===== src/rtl/mem_data_arbiter_if.sv =====
// mem_data_arbiter_if
//   Bundles the two requester ports and the memory-side data port of the
//   memory data arbiter.
//   Requester n (n = 0 CPU LSU, 1 loader/debug master):
//     mN_addr/mN_wdata/mN_write/mN_req -> arbiter
//     mN_rdata/mN_done/mN_err          <- arbiter
//   Memory side:
//     mem_addr/mem_wdata/mem_write/mem_req -> memory
//     mem_rdata/mem_done                   <- memory
//   Modports: slave = arbiter view, master = requesters + memory view.
interface mem_data_arbiter_if;
  logic [15:0] m0_addr;
  logic [7:0]  m0_wdata;
  logic        m0_write;
  logic        m0_req;
  logic [7:0]  m0_rdata;
  logic        m0_done;
  logic        m0_err;

  logic [15:0] m1_addr;
  logic [7:0]  m1_wdata;
  logic        m1_write;
  logic        m1_req;
  logic [7:0]  m1_rdata;
  logic        m1_done;
  logic        m1_err;

  logic [15:0] mem_addr;
  logic [7:0]  mem_wdata;
  logic        mem_write;
  logic        mem_req;
  logic [7:0]  mem_rdata;
  logic        mem_done;

  modport slave (
    input  m0_addr, m0_wdata, m0_write, m0_req,
    input  m1_addr, m1_wdata, m1_write, m1_req,
    input  mem_rdata, mem_done,
    output m0_rdata, m0_done, m0_err,
    output m1_rdata, m1_done, m1_err,
    output mem_addr, mem_wdata, mem_write, mem_req
  );

  modport master (
    output m0_addr, m0_wdata, m0_write, m0_req,
    output m1_addr, m1_wdata, m1_write, m1_req,
    output mem_rdata, mem_done,
    input  m0_rdata, m0_done, m0_err,
    input  m1_rdata, m1_done, m1_err,
    input  mem_addr, mem_wdata, mem_write, mem_req
  );
endinterface


===== src/rtl/mem_data_arbiter.sv =====
// mem_data_arbiter
//   Shares the byte-wide memory data port between two requesters with
//   round-robin arbitration and one transaction in flight. Every access gets
//   an address-setup cycle ahead of mem_req so the memory's registered
//   read-modify-write merge sees the correct old word.
// Ports:
//   clock  - system clock
//   reset  - asynchronous active-low reset
//   bus    - mem_data_arbiter_if.slave (requester ports + memory data port)
//   busy   - high in any state other than IDLE
//   grant  - port currently or last granted
// Parameters:
//   TIMEOUT_CYCLES - ACCESS cycles before abort (1..65535), timeout build only
// Optional feature:
//   MEM_ARB_TIMEOUT_EN - when defined, an ACCESS that sees no mem_done within
//   TIMEOUT_CYCLES is aborted and reported with err=1 (read data 8'hFF).
//
//   state  | meaning
//   IDLE   | waiting for a request; arbitrates and latches the winner
//   SETUP  | address/data/write stable, mem_req low
//   ACCESS | mem_req high until mem_done (or timeout)
//   RESP   | one-cycle done pulse to the granted port
module mem_data_arbiter #(
  parameter int unsigned TIMEOUT_CYCLES = 255
) (
  input  logic              clock,
  input  logic              reset,
  mem_data_arbiter_if.slave bus,
  output logic              busy,
  output logic              grant
);

  typedef enum logic [1:0] {
    IDLE   = 2'd0,
    SETUP  = 2'd1,
    ACCESS = 2'd2,
    RESP   = 2'd3
  } state_t;

  state_t     state;
  state_t     state_nxt;
  logic       last_grant;
  logic       take;
  logic       sel;
  logic       finish;
  logic       tmo_hit;
  logic [7:0] cap_data;

  generate
    if (TIMEOUT_CYCLES < 1 || TIMEOUT_CYCLES > 65535) begin : g_bad_timeout
      $error("mem_data_arbiter: TIMEOUT_CYCLES must be 1..65535");
    end
  endgenerate

  always_comb begin
    state_nxt = state;
    take      = 1'b0;
    sel       = 1'b0;
    case (state)
      IDLE: begin
        if (bus.m0_req && bus.m1_req) begin
          take = 1'b1;
          sel  = ~last_grant;
        end else if (bus.m0_req) begin
          take = 1'b1;
          sel  = 1'b0;
        end else if (bus.m1_req) begin
          take = 1'b1;
          sel  = 1'b1;
        end
        if (take) state_nxt = SETUP;
      end
      SETUP:   state_nxt = ACCESS;
      ACCESS:  if (finish) state_nxt = RESP;
      RESP:    state_nxt = IDLE;
      default: state_nxt = IDLE;
    endcase
  end

  // mem_done wins over a coincident timeout, so real data is never replaced.
  assign finish   = (state == ACCESS) && (bus.mem_done || tmo_hit);
  assign cap_data = bus.mem_done ? bus.mem_rdata : 8'hFF;

  // Gated combinationally so the memory never samples a second request in
  // the cycle it signals completion.
  assign bus.mem_req = (state == ACCESS) && !bus.mem_done;
  assign busy        = (state != IDLE);
  assign bus.m0_done = (state == RESP) && !grant;
  assign bus.m1_done = (state == RESP) && grant;

  always_ff @(posedge clock or negedge reset) begin
    if (!reset) begin
      state         <= IDLE;
      grant         <= 1'b0;
      last_grant    <= 1'b1;
      bus.mem_addr  <= 16'h0000;
      bus.mem_wdata <= 8'h00;
      bus.mem_write <= 1'b0;
      bus.m0_rdata  <= 8'h00;
      bus.m1_rdata  <= 8'h00;
    end else begin
      state <= state_nxt;
      if (state == IDLE && take) begin
        grant         <= sel;
        last_grant    <= sel;
        bus.mem_addr  <= sel ? bus.m1_addr  : bus.m0_addr;
        bus.mem_wdata <= sel ? bus.m1_wdata : bus.m0_wdata;
        bus.mem_write <= sel ? bus.m1_write : bus.m0_write;
      end
      if (finish && !bus.mem_write) begin
        if (grant) bus.m1_rdata <= cap_data;
        else       bus.m0_rdata <= cap_data;
      end
    end
  end

`ifdef MEM_ARB_TIMEOUT_EN
  logic [15:0] acc_cnt;
  logic        err_q;

  // acc_cnt counts completed ACCESS cycles; the limit is hit in the last
  // allowed cycle so mem_req is high for exactly TIMEOUT_CYCLES cycles.
  always_ff @(posedge clock or negedge reset) begin
    if (!reset) begin
      acc_cnt <= 16'h0000;
      err_q   <= 1'b0;
    end else begin
      if (state == ACCESS) acc_cnt <= acc_cnt + 16'd1;
      else                 acc_cnt <= 16'h0000;
      if (finish) err_q <= !bus.mem_done;
    end
  end

  assign tmo_hit    = (acc_cnt == 16'(TIMEOUT_CYCLES - 1));
  assign bus.m0_err = bus.m0_done && err_q;
  assign bus.m1_err = bus.m1_done && err_q;
`else
  assign tmo_hit    = 1'b0;
  assign bus.m0_err = 1'b0;
  assign bus.m1_err = 1'b0;
`endif

endmodule


===== src/flat_wrapper.sv =====
// flat-port wrapper written by rule: the top's interface ports become plain ports
module mem_data_arbiter_flat 
#(
  parameter int unsigned TIMEOUT_CYCLES = 255
)
  (clock, reset, busy, grant, bus_m0_addr, bus_m0_wdata, bus_m0_write, bus_m0_req, bus_m1_addr, bus_m1_wdata, bus_m1_write, bus_m1_req, bus_mem_rdata, bus_mem_done, bus_m0_rdata, bus_m0_done, bus_m0_err, bus_m1_rdata, bus_m1_done, bus_m1_err, bus_mem_addr, bus_mem_wdata, bus_mem_write, bus_mem_req);
  mem_data_arbiter_if bus_i ();
  input  logic clock;
  input  logic reset;
  output logic busy;
  output logic grant;
  input wire logic [$bits(bus_i.m0_addr)-1:0] bus_m0_addr;
  input wire logic [$bits(bus_i.m0_wdata)-1:0] bus_m0_wdata;
  input wire logic [$bits(bus_i.m0_write)-1:0] bus_m0_write;
  input wire logic [$bits(bus_i.m0_req)-1:0] bus_m0_req;
  input wire logic [$bits(bus_i.m1_addr)-1:0] bus_m1_addr;
  input wire logic [$bits(bus_i.m1_wdata)-1:0] bus_m1_wdata;
  input wire logic [$bits(bus_i.m1_write)-1:0] bus_m1_write;
  input wire logic [$bits(bus_i.m1_req)-1:0] bus_m1_req;
  input wire logic [$bits(bus_i.mem_rdata)-1:0] bus_mem_rdata;
  input wire logic [$bits(bus_i.mem_done)-1:0] bus_mem_done;
  output wire logic [$bits(bus_i.m0_rdata)-1:0] bus_m0_rdata;
  output wire logic [$bits(bus_i.m0_done)-1:0] bus_m0_done;
  output wire logic [$bits(bus_i.m0_err)-1:0] bus_m0_err;
  output wire logic [$bits(bus_i.m1_rdata)-1:0] bus_m1_rdata;
  output wire logic [$bits(bus_i.m1_done)-1:0] bus_m1_done;
  output wire logic [$bits(bus_i.m1_err)-1:0] bus_m1_err;
  output wire logic [$bits(bus_i.mem_addr)-1:0] bus_mem_addr;
  output wire logic [$bits(bus_i.mem_wdata)-1:0] bus_mem_wdata;
  output wire logic [$bits(bus_i.mem_write)-1:0] bus_mem_write;
  output wire logic [$bits(bus_i.mem_req)-1:0] bus_mem_req;
  assign bus_i.m0_addr = bus_m0_addr;
  assign bus_i.m0_wdata = bus_m0_wdata;
  assign bus_i.m0_write = bus_m0_write;
  assign bus_i.m0_req = bus_m0_req;
  assign bus_i.m1_addr = bus_m1_addr;
  assign bus_i.m1_wdata = bus_m1_wdata;
  assign bus_i.m1_write = bus_m1_write;
  assign bus_i.m1_req = bus_m1_req;
  assign bus_i.mem_rdata = bus_mem_rdata;
  assign bus_i.mem_done = bus_mem_done;
  assign bus_m0_rdata = bus_i.m0_rdata;
  assign bus_m0_done = bus_i.m0_done;
  assign bus_m0_err = bus_i.m0_err;
  assign bus_m1_rdata = bus_i.m1_rdata;
  assign bus_m1_done = bus_i.m1_done;
  assign bus_m1_err = bus_i.m1_err;
  assign bus_mem_addr = bus_i.mem_addr;
  assign bus_mem_wdata = bus_i.mem_wdata;
  assign bus_mem_write = bus_i.mem_write;
  assign bus_mem_req = bus_i.mem_req;
  mem_data_arbiter #(.TIMEOUT_CYCLES(TIMEOUT_CYCLES)) u_core (.clock(clock), .reset(reset), .bus(bus_i), .busy(busy), .grant(grant));
endmodule

===== config.mk =====
export PLATFORM = asap7
export DESIGN_NAME = mem_data_arbiter_flat
export DESIGN_NICKNAME = d
export VERILOG_FILES = /design/src/rtl/mem_data_arbiter_if.sv /design/src/rtl/mem_data_arbiter.sv /design/src/flat_wrapper.sv
export SDC_FILE = /design/constraint.sdc
export NUM_CORES = 1
export LEC_CHECK = 0
export BUFFER_PORTS_ARGS = -buffer_cell BUFx4_ASAP7_75t_R
export CORE_AREA = 1 1 8.9 11
export CORNER = WC
export CTS_CLUSTER_DIAMETER = 10
export DETAILED_ROUTE_END_ITERATION = 8
export DIE_AREA = 0 0 9.9 12
export GPL_TIMING_DRIVEN = 0
export PLACE_DENSITY = 0.79
export SYNTH_ARGS = -nofsm -noshare
export SYNTH_HDL_FRONTEND = slang
export SYNTH_SLANG_ARGS = --single-unit

===== constraint.sdc =====
# times in ps, capacitances in fF
create_clock -name clock -period 467 [get_ports clock]
set_clock_uncertainty 20 [all_clocks]
set_input_delay 46.7 -clock clock [delete_from_list [all_inputs] [get_ports clock]]
set_output_delay 46.7 -clock clock [all_outputs]
set_load 10 [all_outputs]

==> flow_summary.toml, run 1 <==
[place]
dp_hpwl_um = 650
pre_cts_slack_ps = 72.04
port_buffers = 108
gp_congestion = 0.5324

[power_and_ir_drop]
pwr_density_cell_nw_per_um2 = 12480
irDropWorstVdd_mv = 3.759
p_leak_nw = 550.1

[status]
status = "finished, final reports clean"

[sta]
clock.fmax_ghz = 2.227
period_needed_ps = 449.1
hold_violations = 0
tightest_slew_ps = 119.8
relSlewSlack = 0.6257
setup_slack_ps = 17.91
period_share = 0.9617
finalSetupViolations = 0
finalSetupTns_ps = 0
rsz0062_at_grt = "false"
maxSlewViolCount = 0

[setup_path]
crit_required_ps = 400
r2r-start = "u_core.state[0]$_DFFE_PN0P_"
slowest_stage = "DFFASRHQNx1"
path_class = "reg -> out"
cp-startpoint = "u_core.state[0]$_DFFE_PN0P_"
arrival_ps = 382
cp_max_fo = 10
crit_chain = "AND2x4 -> BUFx3 -> BUFx3 -> INVx1 -> BUFx4f"
path_common_cell = "BUFx3"
r2r_slack_ps = 52
cp-start-kind = "flop"
path_buf_inv = 4
cp-end-kind = "output pin"
reg2reg_to = "u_core.bus.m1_rdata[1]$_DFFE_PN0P_"
crit_family = "buffers and inverters"
crit_path_max_incr_delay_ps = 113
reg2reg_depth = 7

[job]
drv_cap = 0

[route]
drc = 0
dr.pass1.iters = 5
viasPerCell = 5.693
post_drt_wl_per_cell_um = 1.645
num_vias = 3097
postRouteAntennaNets = 0
wirelength_um = 895
drt_iter0_markers = 70

[die]
dieArea_um2 = 118.8
start_util = 0.4870
die_y_um = 12
ioPinCount = 111
rows = 36
core_um2 = 76.11
die_w_um = 9.900

[grt]
grt.total_usage = 0.09297
grt_pass1_wl_um = 1458
grt_start_max_net_pins = 45
grt_pass1_vias = 3124
grtUsagem2 = 0.1924
gr-max-usage-layer = "M2"
grt_use_m3 = 0.1809
m4_usage = 0.03543
grt_overflow_total = 0

[clock_tree]
cts_buffer_depth = 2
cts_tree = "built"
numCtsBuffers = 5
insertion_delay_ps = 80
clk_pin_slew_worst_paths_ps = 62
numClockSinks = 45
clockRootBuffer = "BUFx2"
h-tree-depth = 2

[hold_path]
worstHoldEndpoint = "u_core.bus.m0_rdata[1]$_DFFE_PN0P_"
hp-start = "bus_mem_rdata[1]"
holdCritPathClass = "in -> reg"
whs_path_depth = 3

[layout]
diodes = 0
syn2layout_area_growth_pct = 52.13
layout_common_cells = "BUFx4 (107), INVx1 (72), BUFx2 (63), DFFASRHQNx1 (45), TIEHIx1 (45)"
mostFrequentLayoutCell = "BUFx4"
drive_gt1_frac = 0.4237
fin_nets = 535

[yosys]
synth-seq-cells = 45
syn_inst = 264
synth_cell_types = 27
synth.yosys.seq_area_share = 0.4603
ys_warn_count = 1
syn_area_um2 = 37.06
avgSynthCellArea_um2 = 0.1404
==> where the power goes <==
| part | total [mW] | switching [mW] | internal, mW | leakage (nW) |
|---|---|---|---|---|
| Sequential | 0.197 | 0.0337 | 0.163 | 115 |
| Combinational | 0.463 | 0.297 | 0.166 | 425 |
| Clock | 0.0440 | 0.0276 | 0.0164 | 10.0 |
==> cells by family after synthesis <==
kind of cell,Yosys count,synth area share
buffers and inverters,96,0.1440
and+or+nand+nor,76,0.2006
DFF,45,0.4603
AOI/OAI and AO/OA,44,0.1884
other,2,0.002360
xor gates and xnor gates,1,0.004327
==> through the flow <==
step / area (um^2) / util / instances / hold slack [ps] / power, mW
final: 56.38 / 0.7408 / 544 / 6.325 / 0.7038
after global routing: 56.38 / 0.7408 / 544 / 1.108 / 0.7267
after CTS: 55.78 / 0.7330 / 536 / 0.8173 / 0.7047
after detailed placement: 52.15 / 0.6852 / 489 / 70.97 / 0.6549
after global placement: 52.15 / 0.6852 / 489 / 70.89 / 0.6516
after floorplan: 39.03 / - / 309 / -16.14 / 0.5358
==> area by class of cell <==
cell class / instances / area (um^2)
fillers: 385 / 19.73
flip-flops and latches: 45 / 17.06
repair buffers: 156 / 14.61
multi-input cells: 121 / 14.58
inverters: 74 / 3.281
well taps: 72 / 2.100
plain buffers: 22 / 2.056
tie cells: 47 / 2.056
clock buffers: 6 / 0.5686
clock inverters: 1 / 0.07290
==> routing by layer <==
metal / part of all wire / routed length, um
M2: 0.34 / 308
M3: 0.47 / 423
M6: 0 / 0
M5: 0.085 / 76
M7: 0 / 0
M4: 0.097 / 87
==> timing repair <==
item	in CTS	in global routing
hold endpoints to repair	86	10
hold buffers	38	8
setup endpoints to repair	1	1
setup buffers	2	0
==> worst min-delay path, delay by kind of cell <==
family / cells / cell delay, ps
buffers and inverters: 2 / 63
AOI/OAI and AO/OA: 1 / 32
==> worst max path at each step <==
| stage | to | slack (ps) | depth (start not counted) |
|---|---|---|---|
| after floorplan | u_core.bus.m1_rdata[1]$_DFFE_PN0P_ | 75 | 6 |
| final | busy | 18 | 5 |
| after CTS | busy | 10 | 5 |
| after detailed placement | u_core.bus.m1_rdata[2]$_DFFE_PN0P_ | 72 | 6 |
| after global placement | busy | 74 | 5 |
| after global routing | busy | 2 | 5 |
==> state kept, by name, summed over array words and instances (netlist names) <==
| register | flops |
|---|---|
| u_core.bus.mem_addr | 16 |
| u_core.bus.m0_rdata | 8 |
| u_core.bus.m1_rdata | 8 |
| u_core.bus.mem_wdata | 8 |
| u_core.state | 2 |
| u_core.bus.mem_write | 1 |
| u_core.grant | 1 |
| u_core.last_grant | 1 |
==> synth_stat cells <==
| cell type | instances | area share |
|---|---|---|
| INVx1 | 72 | 0.085 |
| BUFx6f | 1 | 0.0039 |
| BUFx2 | 11 | 0.022 |
| INVx2 | 1 | 0.0016 |
| AO32x1 | 2 | 0.0063 |
| NOR2x1 | 32 | 0.076 |
| NAND2x1 | 10 | 0.024 |
| AOI221x1 | 25 | 0.14 |
| AO21x1 | 7 | 0.017 |
| AND2x4 | 1 | 0.0039 |
| INVx3 | 1 | 0.0020 |
| NAND3x1 | 1 | 0.0043 |
| OA21x2 | 9 | 0.025 |
| XOR2x2 | 1 | 0.0043 |
| TIEHIx1 | 1 | 0.0012 |
| TIELOx1 | 1 | 0.0012 |
| OR5x1 | 1 | 0.0031 |
| BUFx12f | 1 | 0.0071 |
| OR3x1 | 2 | 0.0047 |
| AND4x1 | 25 | 0.069 |
| BUFx4f | 2 | 0.0063 |
| NAND2x2 | 1 | 0.0039 |
| AND5x2 | 1 | 0.0079 |
| BUFx3 | 7 | 0.017 |
| DFFASRHQNx1 | 45 | 0.46 |
| OAI21x1 | 1 | 0.0031 |
| AND3x1 | 2 | 0.0047 |
No activity file was read; power rests on OpenSTA's default activity.
==> inputs of run 2 (changes only) <==
--- a/config.mk
+++ b/config.mk
@@ -12,7 +12,8 @@
 export DETAILED_ROUTE_END_ITERATION = 8
 export DIE_AREA = 0 0 9.9 12
 export GPL_TIMING_DRIVEN = 0
-export PLACE_DENSITY = 0.79
+export PLACE_DENSITY = 0.76
+export SLEW_MARGIN = 30
 export SYNTH_ARGS = -nofsm -noshare
 export SYNTH_HDL_FRONTEND = slang
 export SYNTH_SLANG_ARGS = --single-unit
==> flow_summary.toml, run 2 (same netlist as run 1, synthesis figures left out) <==
[status]
status = "finished, final reports clean"

[layout]
fin_nets = 545
postLayoutCoreUtil = 0.7523
mostFrequentLayoutCell = "BUFx4"
drive_gt1_frac = 0.4369
fin_cells = 555
diodes = 0
layout_common_cells = "BUFx4 (107), BUFx2 (74), INVx1 (72), DFFASRHQNx1 (45), TIEHIx1 (45)"
regMostFlops = "u_core.bus.mem_addr"
largest_reg_flops = 16
syn2layout_area_growth_pct = 54.49

[grt]
grt_overflow_total = 0
grt.total_usage = 0.09461
grt_start_max_net_pins = 45
grt_pass1_vias = 3151
grt_pass1_wl_um = 1467

[power_and_ir_drop]
p_leak_nw = 562.1
irDropWorstVdd_mv = 3.273
pwr_density_cell_nw_per_um2 = 12410

[route]
dr.pass1.iters = 4
wirelength_um = 918
viasPerCell = 5.705
drt_iter0_markers = 17
postRouteAntennaNets = 0
post_drt_wl_per_cell_um = 1.654
num_vias = 3166
drc = 0

[clock_tree]
h-tree-depth = 2
numClockSinks = 45
clockRootBuffer = "BUFx2"
clk_pin_slew_worst_paths_ps = 68
cts_tree = "built"
insertion_delay_ps = 86
numCtsBuffers = 5
cts_buffer_depth = 2

[place]
dp_cells = 489
gp_congestion = 0.5334
dp_hpwl_um = 655.6
port_buffers = 108

[hold_path]
worstHoldEndpoint = "u_core.bus.mem_addr[13]$_DFFE_PN0P_"
hp-start = "bus_m0_addr[13]"
whs_path_depth = 4
holdCritPathClass = "in -> reg"

[setup_path]
cp-start-kind = "flop"
slowest_stage = "DFFASRHQNx1"
r2r-start = "u_core.state[0]$_DFFE_PN0P_"
cp_max_fo = 5
crit_chain = "BUFx2 -> INVx1 -> AND3x1 -> BUFx4"
crit_family = "buffers and inverters"
crit_path_max_incr_delay_ps = 113
cp-end-kind = "output pin"
cp-startpoint = "u_core.state[1]$_DFFE_PN0P_"
reg2reg_depth = 7
crit_required_ps = 400
reg2reg_to = "u_core.bus.m1_rdata[1]$_DFFE_PN0P_"
path_class = "reg -> out"
path_buf_inv = 3
r2r_slack_ps = 47
arrival_ps = 367

[sta]
tightest_slew_ps = 121.0
relSlewSlack = 0.6218
period_share = 0.9290
finalSetupTns_ps = 0
hold_violations = 0
clock.fmax_ghz = 2.305
maxSlewViolCount = 0
period_needed_ps = 433.9
finalSetupViolations = 0
rsz0062_at_grt = "false"

[die]
rows = 36
die_w_um = 9.900
dieArea_um2 = 118.8
die_y_um = 12
ioPinCount = 111
start_util = 0.4870
core_um2 = 76.11

[job]
drv_cap = 0
## run 2: changes by cell type in the layout (fill, tap and decap cells not counted), sizes merged
cell	change
BUF	+10
INV	+1
## run 2: metal layers
metal,vias to the layer above,GRT usage,routed length [um]
M1,1241,-,-
M4,57,0.03271,89
M3,205,0.1919,445
M2,1663,0.1985,321
M5,0,0.04167,61
M7,-,0,0
M6,0,0,0
## run 2: cell type report
class	count	area (um^2)
fill	402	18.85
sequential	45	17.06
timing repair buffer	167	15.44
multi-input combinational	121	14.58
inverter	74	3.281
tap	72	2.100
tie	47	2.056
buffer	21	1.968
clock buffer	6	0.5686
clock inverter	2	0.2041
## run 2: where the power goes
group	switching, mW	internal, mW
Clock	0.0311	0.0181
Sequential	0.0338	0.163
Combinational	0.298	0.166
## run 2: repair_timing
item,in CTS,in global routing
setup buffers,2,0
hold buffers,46,11
pin swaps,0,0
endpoints found under the setup margin,1,1
endpoints found under the hold margin,87,11
## run 2: how the worst max path moves through the flow
stage / endpoint / slack (ps) / cells after the start
finish: bus_mem_req / 33 / 4
global route: bus_mem_req / 16 / 4
floorplan: u_core.bus.m1_rdata[1]$_DFFE_PN0P_ / 75 / 6
detailed placement: u_core.bus.m1_rdata[1]$_DFFE_PN0P_ / 74 / 6
CTS: busy / 2 / 5
global placement: u_core.bus.m1_rdata[2]$_DFFE_PN0P_ / 73 / 6
## run 2: per-stage QoR
step                      hold WS [ps]  cell area [um^2]  power (mW)  setup WS [ps]
after detailed placement         70.95             52.15      0.6549          74.17
after floorplan                 -16.14             39.03      0.5358          75.26
after CTS                       0.3880             56.50      0.7112          1.772
after global routing            0.2385             57.26      0.7328          15.86
after global placement           71.65             52.15      0.6522          73.44
final                            4.646             57.26      0.7104          33.14
## run 2: tightest hold or removal path, delay by kind of cell
kind	cells	cell delay [ps]
AOI/OAI and AO/OA	1	20
buffers and inverters	2	60
and+or+nand+nor	1	17
==> inputs of run 3 (changes only) <==
--- a/config.mk
+++ b/config.mk
@@ -12,7 +12,7 @@
 export DETAILED_ROUTE_END_ITERATION = 8
 export DIE_AREA = 0 0 9.9 12
 export GPL_TIMING_DRIVEN = 0
-export PLACE_DENSITY = 0.76
+export PLACE_DENSITY = 0.81
 export SLEW_MARGIN = 30
 export SYNTH_ARGS = -nofsm -noshare
 export SYNTH_HDL_FRONTEND = slang
==> flow_summary.toml, run 3 (same netlist as run 1, synthesis figures left out) <==
[status]
status = "finished, final reports clean"

[sta]
hold_violations = 0
finalSetupTns_ps = 0
period_needed_ps = 451.0
relSlewSlack = 0.6141
rsz0062_at_grt = "false"
tightest_slew_ps = 123.5
clock.fmax_ghz = 2.217
maxSlewViolCount = 0
finalSetupViolations = 0
period_share = 0.9658
setup_slack_ps = 15.96

[layout]
largest_reg_flops = 16
diodes = 0
nFillCells = 386
mostFrequentLayoutCell = "BUFx4"
syn2layout_area_growth_pct = 51.14
fin_nets = 530
regMostFlops = "u_core.bus.mem_addr"
drive_gt1_frac = 0.4176
layout_common_cells = "BUFx4 (107), INVx1 (72), BUFx2 (58), DFFASRHQNx1 (45), TIEHIx1 (45)"

[route]
dr.pass1.iters = 4
m3_length_um = 425
drt-m2-wl_um = 291
post_drt_wl_per_cell_um = 1.649
num_vias = 3066
drt_iter0_markers = 44
wirelength_um = 889
drc = 0
viasPerCell = 5.688
dr_wl_m4_um = 104
postRouteAntennaNets = 0

[die]
dieArea_um2 = 118.8
start_util = 0.4870
rows = 36
die_w_um = 9.900
core_um2 = 76.11
die_y_um = 12
ioPinCount = 111

[job]
drv_cap = 0

[place]
port_buffers = 108
dp_hpwl_um = 657.9
gp_congestion = 0.5297
pre_cts_slack_ps = 72.07

[setup_path]
crit_family = "buffers and inverters"
crit_required_ps = 400
cp_max_fo = 10
path_class = "reg -> out"
cp_num_cells = 5
crit_chain = "AND2x4 -> BUFx3 -> BUFx3 -> INVx1 -> BUFx4f"
r2r_slack_ps = 54
path_buf_inv = 4
slowest_stage = "DFFASRHQNx1"
arrival_ps = 384
cp-end-kind = "output pin"
reg2reg_to = "u_core.bus.m1_rdata[2]$_DFFE_PN0P_"
crit_path_max_incr_delay_ps = 111
r2r-start = "u_core.state[0]$_DFFE_PN0P_"
reg2reg_depth = 7
path_common_cell = "BUFx3"
cp-start-kind = "flop"

[power_and_ir_drop]
pwr_density_cell_nw_per_um2 = 12560
power_frac_clock = 0.062
irDropWorstVdd_mv = 3.110
seq_power_share = 0.281
power.internal_uw = 344.9
combPwrFrac = 0.657
netSwitchingFraction = 0.5091
p_leak_nw = 545.4
switching_power_uw = 358.2

[grt]
grt_start_max_net_pins = 45
grt.total_usage = 0.09428
grt_pass1_wl_um = 1466
grt_overflow_total = 0
grt_pass1_vias = 3125

[hold_path]
whs_path_depth = 3
hp-start = "bus_mem_rdata[6]"
worstHoldEndpoint = "u_core.bus.m1_rdata[6]$_DFFE_PN0P_"
holdCritPathClass = "in -> reg"

[clock_tree]
clk_pin_slew_worst_paths_ps = 63
cts_buffer_depth = 2
cts_tree = "built"
insertion_delay_ps = 80
numCtsBuffers = 5
numClockSinks = 45
h-tree-depth = 2
clockRootBuffer = "BUFx2"
-- run 3: layer usage --
| metal | up-vias | GRT usage | share of wire |
|---|---|---|---|
| M7 | - | 0 | 0 |
| M6 | 0 | 0 | 0 |
| M5 | 0 | 0.04580 | 0.075 |
| M4 | 58 | 0.04157 | 0.12 |
| M3 | 219 | 0.1916 | 0.48 |
| M2 | 1579 | 0.1852 | 0.33 |
| M1 | 1210 | - | - |
-- run 3: power groups by stage --
stage	Clock, mW	Sequential [mW]	Combinational [mW]
floorplan	0	0.197	0.339
global placement	0	0.202	0.450
detailed placement	0	0.202	0.453
CTS	0.0443	0.197	0.463
global route	0.0466	0.201	0.478
finish	0.0439	0.197	0.462
-- run 3: worst max path at each step --
stage | startpoint | endpoint | slack (ps)
2_1_floorplan | u_core.bus.mem_write$_DFFE_PN0P_ | u_core.bus.m1_rdata[1]$_DFFE_PN0P_ | 75
4_1_cts | u_core.state[0]$_DFFE_PN0P_ | busy | 9
5_1_grt | u_core.state[0]$_DFFE_PN0P_ | busy | 3
6_report | u_core.state[1]$_DFFE_PN0P_ | busy | 16
3_3_place_gp | u_core.state[0]$_DFFE_PN0P_ | busy | 74
3_5_place_dp | u_core.state[0]$_DFFE_PN0P_ | busy | 72
-- run 3: final cells by class --
type	count	area [um^2]	area share
clock buffer	6	0.5686	0.01015
inverter	74	3.281	0.05856
tap	72	2.100	0.03748
clock inverter	1	0.07290	0.001301
sequential	45	17.06	0.3045
tie	47	2.056	0.03670
buffer	22	2.056	0.03670
timing repair buffer	151	14.24	0.2543
multi-input combinational	121	14.58	0.2603
-- run 3: worst register-to-register path, stage delays in order (launching register included) --
cell         delay, ps
DFFASRHQNx1        105
BUFx2               50
INVx2               19
OR5x1               74
BUFx6f              39
BUFx12f             32
NAND2x1             16
OA21x2              34
-- run 3: metrics by stage --
step | cell area, um^2 | util | hold slack (ps) | cells | power [mW]
finish | 56.02 | 0.7360 | 6.261 | 539 | 0.7037
global route | 56.02 | 0.7360 | 0.04953 | 539 | 0.7249
CTS | 55.86 | 0.7339 | 2.374 | 537 | 0.7049
detailed placement | 52.15 | 0.6852 | 68.93 | 489 | 0.6554
global placement | 52.15 | 0.6852 | 70.76 | 489 | 0.6516
floorplan | 39.03 | - | -16.14 | 309 | 0.5358
-- run 3: what timing repair did --
item | in CTS | in global routing
endpoints found under the setup margin | 1 | 1
setup buffers | 2 | 0
hold buffers | 39 | 2
endpoints found under the hold margin | 87 | 2
